### src/rtl/array_read_sequencer_pkg.sv
// ----------------------------------------------------------------------------
// array_read_sequencer_pkg
// Shared widths and the per-channel state encoding for the lookup-array
// read sequencer. The array has four ports, 256 entries and 8-bit data.
// No ports (package).
// ----------------------------------------------------------------------------
package array_read_sequencer_pkg;

  localparam int ARR_AW         = 8;
  localparam int ARR_DW         = 8;
  localparam int ARR_NPORT      = 4;
  localparam int ARR_FIFO_DEPTH = 2;

  typedef enum logic {
    ST_IDLE  = 1'b0,
    ST_FETCH = 1'b1
  } chanState_e;

endpackage : array_read_sequencer_pkg

### src/rtl/array_read_sequencer_channel.sv
// ----------------------------------------------------------------------------
// array_read_sequencer_channel
// One requester channel: accepts a 1-4 byte burst, walks the array address
// register across the burst, captures each returned byte into a small
// response FIFO and presents the FIFO head to the core.
// Ports:
//   clk, reset            clock, synchronous active-low reset
//   req_valid/req_ready   request handshake
//   req_addr, req_len     burst start address and length-1
//   rsp_valid/rsp_ready   response handshake
//   rsp_data, rsp_last    response byte and end-of-burst flag
//   arr_addr              registered address to the array port
//   arr_data              byte returned by the array for arr_addr
// ----------------------------------------------------------------------------
module array_read_sequencer_channel
  import array_read_sequencer_pkg::*;
#(
  parameter int AW         = ARR_AW,
  parameter int DW         = ARR_DW,
  parameter int FIFO_DEPTH = ARR_FIFO_DEPTH
) (
  input  logic          clk,
  input  logic          reset,
  input  logic          req_valid,
  output logic          req_ready,
  input  logic [AW-1:0] req_addr,
  input  logic [1:0]    req_len,
  output logic          rsp_valid,
  input  logic          rsp_ready,
  output logic [DW-1:0] rsp_data,
  output logic          rsp_last,
  output logic [AW-1:0] arr_addr,
  input  logic [DW-1:0] arr_data
);

  localparam int PW = (FIFO_DEPTH > 1) ? $clog2(FIFO_DEPTH) : 1;
  localparam int CW = PW + 1;

  chanState_e    state_q, state_d;
  logic [AW-1:0] arrAddr_q, arrAddr_d;
  logic [1:0]    remaining_q, remaining_d;
  logic [PW-1:0] rdPtr_q, wrPtr_q;
  logic [CW-1:0] count_q, count_d;
  logic [DW:0]   fifoMem_q [FIFO_DEPTH];

  logic          push;
  logic          pop;
  logic          fifoFull;
  logic [DW:0]   headEntry;

  // Fullness is judged on the count at the start of the cycle, so a pop in
  // the same cycle never frees room for a push.
  assign fifoFull  = (count_q == CW'(FIFO_DEPTH));
  assign rsp_valid = (count_q != '0);
  assign pop       = rsp_valid && rsp_ready;
  assign headEntry = fifoMem_q[rdPtr_q];
  assign rsp_data  = rsp_valid ? headEntry[DW-1:0] : '0;
  assign rsp_last  = rsp_valid && headEntry[DW];
  assign arr_addr  = arrAddr_q;

  // Next-state logic: IDLE waits for a request, FETCH pushes one byte per
  // cycle while there is room and stalls (holding address) when full.
  always_comb begin
    state_d     = state_q;
    arrAddr_d   = arrAddr_q;
    remaining_d = remaining_q;
    req_ready   = 1'b0;
    push        = 1'b0;
    case (state_q)
      ST_IDLE: begin
        // Ready is withheld while reset is asserted.
        req_ready = reset;
        if (req_valid) begin
          arrAddr_d   = req_addr;
          remaining_d = req_len;
          state_d     = ST_FETCH;
        end
      end
      ST_FETCH: begin
        if (!fifoFull) begin
          push = 1'b1;
          if (remaining_q == 2'd0) begin
            state_d = ST_IDLE;
          end else begin
            arrAddr_d   = arrAddr_q + 1'b1;
            remaining_d = remaining_q - 2'd1;
          end
        end
      end
      default: state_d = ST_IDLE;
    endcase
  end

  // FIFO occupancy bookkeeping; push and pop together leave it unchanged.
  always_comb begin
    count_d = count_q;
    case ({push, pop})
      2'b10:   count_d = count_q + 1'b1;
      2'b01:   count_d = count_q - 1'b1;
      default: count_d = count_q;
    endcase
  end

  // State, address counter and FIFO storage. Reset drops any burst in flight
  // and empties the FIFO.
  always_ff @(posedge clk) begin
    if (!reset) begin
      state_q     <= ST_IDLE;
      arrAddr_q   <= '0;
      remaining_q <= '0;
      rdPtr_q     <= '0;
      wrPtr_q     <= '0;
      count_q     <= '0;
      for (int i = 0; i < FIFO_DEPTH; i++) begin
        fifoMem_q[i] <= '0;
      end
    end else begin
      state_q     <= state_d;
      arrAddr_q   <= arrAddr_d;
      remaining_q <= remaining_d;
      count_q     <= count_d;
      if (push) begin
        fifoMem_q[wrPtr_q] <= {(remaining_q == 2'd0), arr_data};
        wrPtr_q            <= wrPtr_q + 1'b1;
      end
      if (pop) begin
        rdPtr_q <= rdPtr_q + 1'b1;
      end
    end
  end

endmodule : array_read_sequencer_channel

### src/rtl/array_read_sequencer.sv
// ----------------------------------------------------------------------------
// array_read_sequencer
// Four independent read channels in front of the 4-port lookup array. This
// level only slices the flat buses into per-channel fields.
// Ports (channel n occupies slice n of every bus):
//   clk, reset            clock, synchronous active-low reset
//   req_valid/req_ready   per-channel request handshake
//   req_addr, req_len     per-channel burst start address and length-1
//   rsp_valid/rsp_ready   per-channel response handshake
//   rsp_data, rsp_last    per-channel response byte and end-of-burst flag
//   arr_addr, arr_data    array AddressBusN / DataBusN
// ----------------------------------------------------------------------------
module array_read_sequencer
  import array_read_sequencer_pkg::*;
#(
  parameter int NPORT      = ARR_NPORT,
  parameter int AW         = ARR_AW,
  parameter int DW         = ARR_DW,
  parameter int FIFO_DEPTH = ARR_FIFO_DEPTH
) (
  input  logic                clk,
  input  logic                reset,
  input  logic [NPORT-1:0]    req_valid,
  output logic [NPORT-1:0]    req_ready,
  input  logic [NPORT*AW-1:0] req_addr,
  input  logic [NPORT*2-1:0]  req_len,
  output logic [NPORT-1:0]    rsp_valid,
  input  logic [NPORT-1:0]    rsp_ready,
  output logic [NPORT*DW-1:0] rsp_data,
  output logic [NPORT-1:0]    rsp_last,
  output logic [NPORT*AW-1:0] arr_addr,
  input  logic [NPORT*DW-1:0] arr_data
);

  for (genvar n = 0; n < NPORT; n++) begin : gen_chan
    array_read_sequencer_channel #(
      .AW         (AW),
      .DW         (DW),
      .FIFO_DEPTH (FIFO_DEPTH)
    ) u_chan (
      .clk       (clk),
      .reset     (reset),
      .req_valid (req_valid[n]),
      .req_ready (req_ready[n]),
      .req_addr  (req_addr[n*AW +: AW]),
      .req_len   (req_len[n*2 +: 2]),
      .rsp_valid (rsp_valid[n]),
      .rsp_ready (rsp_ready[n]),
      .rsp_data  (rsp_data[n*DW +: DW]),
      .rsp_last  (rsp_last[n]),
      .arr_addr  (arr_addr[n*AW +: AW]),
      .arr_data  (arr_data[n*DW +: DW])
    );
  end

endmodule : array_read_sequencer

### config.mk
export PLATFORM = asap7
export DESIGN_NAME = array_read_sequencer
export DESIGN_NICKNAME = d
export VERILOG_FILES = /design/src/rtl/array_read_sequencer_pkg.sv /design/src/rtl/array_read_sequencer_channel.sv /design/src/rtl/array_read_sequencer.sv
export SDC_FILE = /design/constraint.sdc
export NUM_CORES = 1
export LEC_CHECK = 0
export BUFFER_PORTS_ARGS = -buffer_cell BUFx2_ASAP7_75t_R
export CAP_MARGIN = 10
export CORE_MARGIN = 1
export CORE_UTILIZATION = 40
export CORNER = TC
export CTS_CLUSTER_SIZE = 16
export DETAILED_ROUTE_END_ITERATION = 12
export HOLD_SLACK_MARGIN = 3.0
export PLACE_DENSITY = 0.67
export SLEW_MARGIN = 20
export SYNTH_ARGS = -nofsm -noshare
export SYNTH_HDL_FRONTEND = slang
export SYNTH_SLANG_ARGS = --single-unit
### constraint.sdc
# times in ps, capacitances in fF
create_clock -name clk -period 405 [get_ports clk]
set_input_delay 121.5 -clock clk [delete_from_list [all_inputs] [get_ports clk]]
set_output_delay 121.5 -clock clk [all_outputs]
set_load 0.5 [all_outputs]
==> metrics, run 1 <==
status=finished, final reports clean; Slew Viols, Final=0; Port Buffers=157; H-tree depth=4; Slew HR=63.8%; GRT Overall Usage=8.11%; setup_tns=0 ps; die area=323 sq um; vias per inst=7.02; synthesized area=102 sq um; Max-Cap Viols=0; syn_nets=924; GR peak layer=M2; final core utilization=48.2%; Final setup viols=0; pwr/cell area=9080 mW/mm^2; Worst IR Drop VDD=3230 uV; Final #Nets=1059; most frequent cells in the layout=BUFx2, INVx1, DFFHQNx1; Num CTS Buffers=17; min Tclk post-route=383 ps; Yosys cell types=33; Crit Path Max Fanout=13; DR DRC count=0; Yosys warnings=1; Worst Setup Start Kind=flip-flop; Clock Pin Slew Worst Setup and Hold Paths=17 ps; Synth-to-Final Area Change=17.9%; Worst-Margin Slew=116 ps; sw power=0.306 mW; Worst-Skew Late Latency=84 ps; CP peak stage delay=76 ps; RSZ-0062 raised after global routing=false; Vias=7762; CP max-delay cell=DFFHQNx1; fmax=2.61 GHz; Longest Clk Path Bufs=2; M2 usage=19.0%; CP Class=reg2out; CP endpoint kind=output pin; worst endpoint required time=284 ps; final worst slack=21.6 ps; Non-Filler Instances=1106; layout cell share with drive strength beyond 1=39.2%; Reg power frac=43.4%; # rows=58; largest net degree at the start of global routing=40; Crit path max-delay family=flip-flops; #FFs+latches synth=136; diode count=0; number of top-level pins=158; GP Congestion=0.538; Leak Pwr=110 nW; Initial Utilization=40.9%; Final period util=94.7%; First DRT Iteration DRCs=231; sequential share of the synthesized area=38.9%; WP data arrival=262 ps; Final ANT Viol Nets=0; placed cell area=114 sq um; final hold violations=0; commonest non-fill, non-tap cell in the layout=BUFx2; Total Wirelength=2170 um; wire length per cell=1.96 um; M4 usage=3.25%; vias in the first global route=7293; cell count after placement=1074; worst hold-check path type=in2reg; Place WS=54.6 ps; clock skew=6.00 ps; Setup Fix Bufs, Post-CTS=0; Pre-Repair DR Iteration Count=3; Overflow after GRT=0; cells along the critical path=NAND2x2 > OA211x2 > BUFx2; CORE AREA=249 sq um; Clk network pwr share=39.9%; post-route cell area=120 sq um; HPWL Detailed=1580 um; cell internal pwr=0.785 mW; combinational share of power=16.7%; syn_area_per_cell=0.121 sq um; clk sinks=136; M3 global-route usage=15.3%; switch share=28.1%; Root Driver=BUFx4; CTS tree=done; Cells after Synth=842; Worst Path Buf+Inv=1; first-pass GRT wire length=3460 um; die width=18.0 um; fillers=1300; Die Y=18.0 um
==> power by group through the flow <==
stage	logic (mW)	registers, mW	clock network [mW]
after floorplan	0.151	0.477	0
after global placement	0.182	0.487	0
after detailed placement	0.183	0.487	0
after CTS	0.183	0.474	0.439
after global routing	0.193	0.476	0.453
final	0.182	0.474	0.436
==> Yosys cell counts, drive strengths merged <==
master	instances	area, sq um
NOR2	12	1.11
AO22	34	4.46
NAND2	57	4.99
AOI211	2	0.350
OAI21	8	0.933
AO221	9	1.33
DFFHQN	136	39.7
OR5	4	0.467
INV	147	6.44
NOR3	2	0.321
OR3	23	2.01
OA211	64	7.46
AO21	75	6.58
AND3	67	5.86
AOI221	2	0.408
AO32	8	0.933
OA21	57	5.82
OA222	1	0.175
XNOR2	7	1.12
AND4	3	0.306
OR2	6	0.525
AOI21	16	1.87
OR4	10	1.04
BUF	50	4.17
AND2	42	3.67
==> worst reg2reg max path, delay by kind of cell (launching register included) <==
family	cells	stage delay (ps)
compound gates	3	119
flops	1	96
simple gates	1	55
==> state kept, by name, indices dropped and copies added (netlist names), named ones only <==
name                         flops
gen_chan.u_chan.remaining_q      8
gen_chan.u_chan.wrPtr_q          4
gen_chan.u_chan.fifoMem_q       72
gen_chan.u_chan.count_q          8
gen_chan.u_chan.arr_addr        32
gen_chan.u_chan.state_q          4
gen_chan.u_chan.rdPtr_q          4
==> cell type report <==
class	count	area, sq um	share of cell area, %
clock buffers	21	4.48	3.72
clock inverters	11	2.01	1.67
inverters	147	6.44	5.36
multi-input cells	509	52.0	43.2
flip-flops and latches	136	39.7	33.0
well taps	116	3.38	2.81
repair buffers	166	12.3	10.2
==> per-stage QoR <==
stage / hold slack [ps] / total power, mW
global placement: 66.8 / 0.669
floorplan: 64.9 / 0.628
finish: 57.9 / 1.09
CTS: 55.9 / 1.10
detailed placement: 66.4 / 0.670
global route: 52.3 / 1.12
==> final timing paths <==
kind	start	endpoint	slack [ps]	cells after the start
max	gen_chan[2].u_chan.count_q[0]	rsp_data[17]	22	3
min	arr_data[10]	gen_chan[1].u_chan.fifoMem_q[0][2]	58	2
max reg2reg	gen_chan[3].u_chan.state_q	gen_chan[3].u_chan.arr_addr[0]	120	4
min reg2reg	gen_chan[3].u_chan.fifoMem_q[0][8]	gen_chan[3].u_chan.fifoMem_q[0][8]	67	2
==> kinds of logic (layout without fill, tap and decap cells) <==
group | Yosys count | in the layout | share of synthesized area (%)
AOI/OAI and AO/OA | 276 | 276 | 29.7
DFF | 136 | 136 | 38.9
and+or+nand+nor | 226 | 226 | 19.9
buffers and inverters | 197 | 345 | 10.4
xor gates and xnor gates | 7 | 7 | 1.10
==> metal layers <==
layer	part of all wire, %	up-vias	wire [um]
M7	0	-	0
M3	46	392	1000
M2	41	4113	884
M4	9.3	100	201
M5	3.6	0	79
M1	-	3157	-
M6	0	0	0
==> repair_timing <==
action,in CTS,in global routing
cloned,0,0
gates resized for setup,4,4
hold buffers,0,0
setup endpoints to repair,25,28
No activity file was read; power rests on OpenSTA's default activity.
==> inputs of run 2 (changes only) <==
Settings changed: CORE_UTILIZATION 40 to 61, PLACE_DENSITY 0.67 to 0.93.
==> metrics, run 2 (synthesis results as in run 1) <==
status=finished, final reports clean; min Tclk post-route=391 ps (+7.75 ps); Crit Path Max Fanout=13 (unchanged); R2R Setup Slk=109 ps (-11 ps); worst hold-check path type=in2reg; Root Driver=BUFx4; Max-Cap Viols=0 (unchanged); Clock Pin Slew Worst Setup and Hold Paths=15 ps (-2 ps); Worst IR Drop VDD=3120 uV (-3.4%); GRT Overall Usage=11.1% (+3.0 points); pwr/cell area=9250 mW/mm^2 (+1.9%); fillers=783 (-40%); Pre-Repair DR Iteration Count=4 (+1); Total Wirelength=2070 um (-4.5%); HPWL Detailed=1510 um (-4.6%); Slew HR=60.1% (-3.7 points); Worst-Margin Slew=128 ps (+11.8 ps); Slew Viols, Final=0 (unchanged); Crit path max-delay family=flip-flops; Setup Fix Bufs, Post-CTS=0 (unchanged); Overflow after GRT=0 (unchanged); CP max-delay cell=DFFHQNx1; number of top-level pins=158 (unchanged); CP Class=reg2out; Vias=8033 (+3.5%); vias in the first global route=7464 (+2.3%); wire length per cell=1.91 um (-2.4%); Final #Nets=1058 (-0.094%); Final setup viols=0 (unchanged); Worst-Skew Late Latency=83 ps (about the same); clk sinks=136 (unchanged); diode count=0 (unchanged); CTS tree=done; hold buffers post-CTS=0 (unchanged); Non-Filler Instances=1083 (-2.1%); fmax=2.56 GHz (-2.0%); Leak Pwr=111 nW (+0.18%); Synth-to-Final Area Change=16.5%; Final period util=96.6% (+1.9 points); CORE AREA=163 sq um (-35%); Final ANT Viol Nets=0 (unchanged); Worst Setup Start Kind=flip-flop; final hold violations=0 (unchanged); GP Congestion=0.592 (+10%); setup_tns=0 ps (unchanged); RSZ-0062 raised after global routing=false; Largest register FFs=72 (unchanged); vias per inst=7.42 (+5.7%); CP endpoint kind=output pin; Initial Utilization=62.5% (+22 points); cells along the critical path=NAND2x1 > OA211x2 > BUFx2; Port Buffers=157 (unchanged); cell count after placement=1051 (-2.1%); largest net degree at the start of global routing=55 (+38%); first-pass GRT wire length=3340 um (-3.6%); clock skew=5.44 ps (-0.562 ps); Top reg by flops=gen_chan.u_chan.fifoMem_q; most frequent cells in the layout=BUFx2, INVx1, DFFHQNx1; H-tree depth=4 (unchanged); CP peak stage delay=67 ps (-9 ps); # rows=47 (-19%); WP data arrival=270 ps (+8 ps); DR DRC count=0 (unchanged); Die Y=14.9 um (-17%); First DRT Iteration DRCs=254 (+10%); die area=223 sq um (-31%); Longest Clk Path Bufs=2 (unchanged); Worst Path Buf+Inv=1 (unchanged); layout cell share with drive strength beyond 1=38.9% (-0.26 points); commonest non-fill, non-tap cell in the layout=BUFx2; die width=14.9 um (-17%); worst endpoint required time=284 ps (about the same); Num CTS Buffers=17 (unchanged)
run 2: repair_timing:
item | CTS | global route
endpoints found under the setup margin | 10 | 27
gates cloned | 0 | 0
gates resized for setup | 2 | 4
hold endpoints to repair | 0 | 0
run 2: metrics by stage:
step	power [mW]	setup WS (ps)	utilization, %	hold WS, ps	cell area (sq um)
floorplan	0.628	47.4	-	64.9	102
global placement	0.666	61.4	69.2	66.5	113
detailed placement	0.668	61.7	69.2	66.2	113
CTS	1.10	0.189	72.8	57.4	119
global route	1.12	1.97	72.9	53.7	119
finish	1.10	13.9	72.9	58.9	119
run 2: power by group:
part	internal (mW)	total, mW	leakage (nW)	switching, mW
Combinational	0.0953	0.181	71.5	0.0860
Clock	0.278	0.441	8.56	0.163
Sequential	0.443	0.477	30.5	0.0341
run 2: path summary, 6_finish.rpt:
path | start | to | depth (start not counted)
worst max-delay path | gen_chan[3].u_chan.count_q[0] | rsp_data[31] | 3
worst min-delay path | arr_data[14] | gen_chan[1].u_chan.fifoMem_q[0][6] | 2
worst max register to register | gen_chan[0].u_chan.state_q | gen_chan[0].u_chan.arr_addr[3] | 5
worst min register to register | gen_chan[3].u_chan.remaining_q[1] | gen_chan[3].u_chan.fifoMem_q[0][8] | 1
run 2: final cells by class:
class | instances | area (sq um) | area share (%)
Multi-Input combinational cell | 509 | 51.8 | 43.6
Sequential cell | 136 | 39.7 | 33.4
Timing Repair Buffer | 165 | 12.3 | 10.3
Inverter | 147 | 6.44 | 5.42
Clock buffer | 27 | 5.38 | 4.53
Tap cell | 94 | 2.74 | 2.31
Clock inverter | 5 | 0.467 | 0.393
run 2: per-layer routing:
layer  vias up  wire length [um]  GRT usage, %
M1        3155                 -             -
M2        4199               748          24.5
M3         570               980          21.3
M4         109               247          4.51
M5           0                92          4.22
M6           0                 0             0
M7           -                 0             0
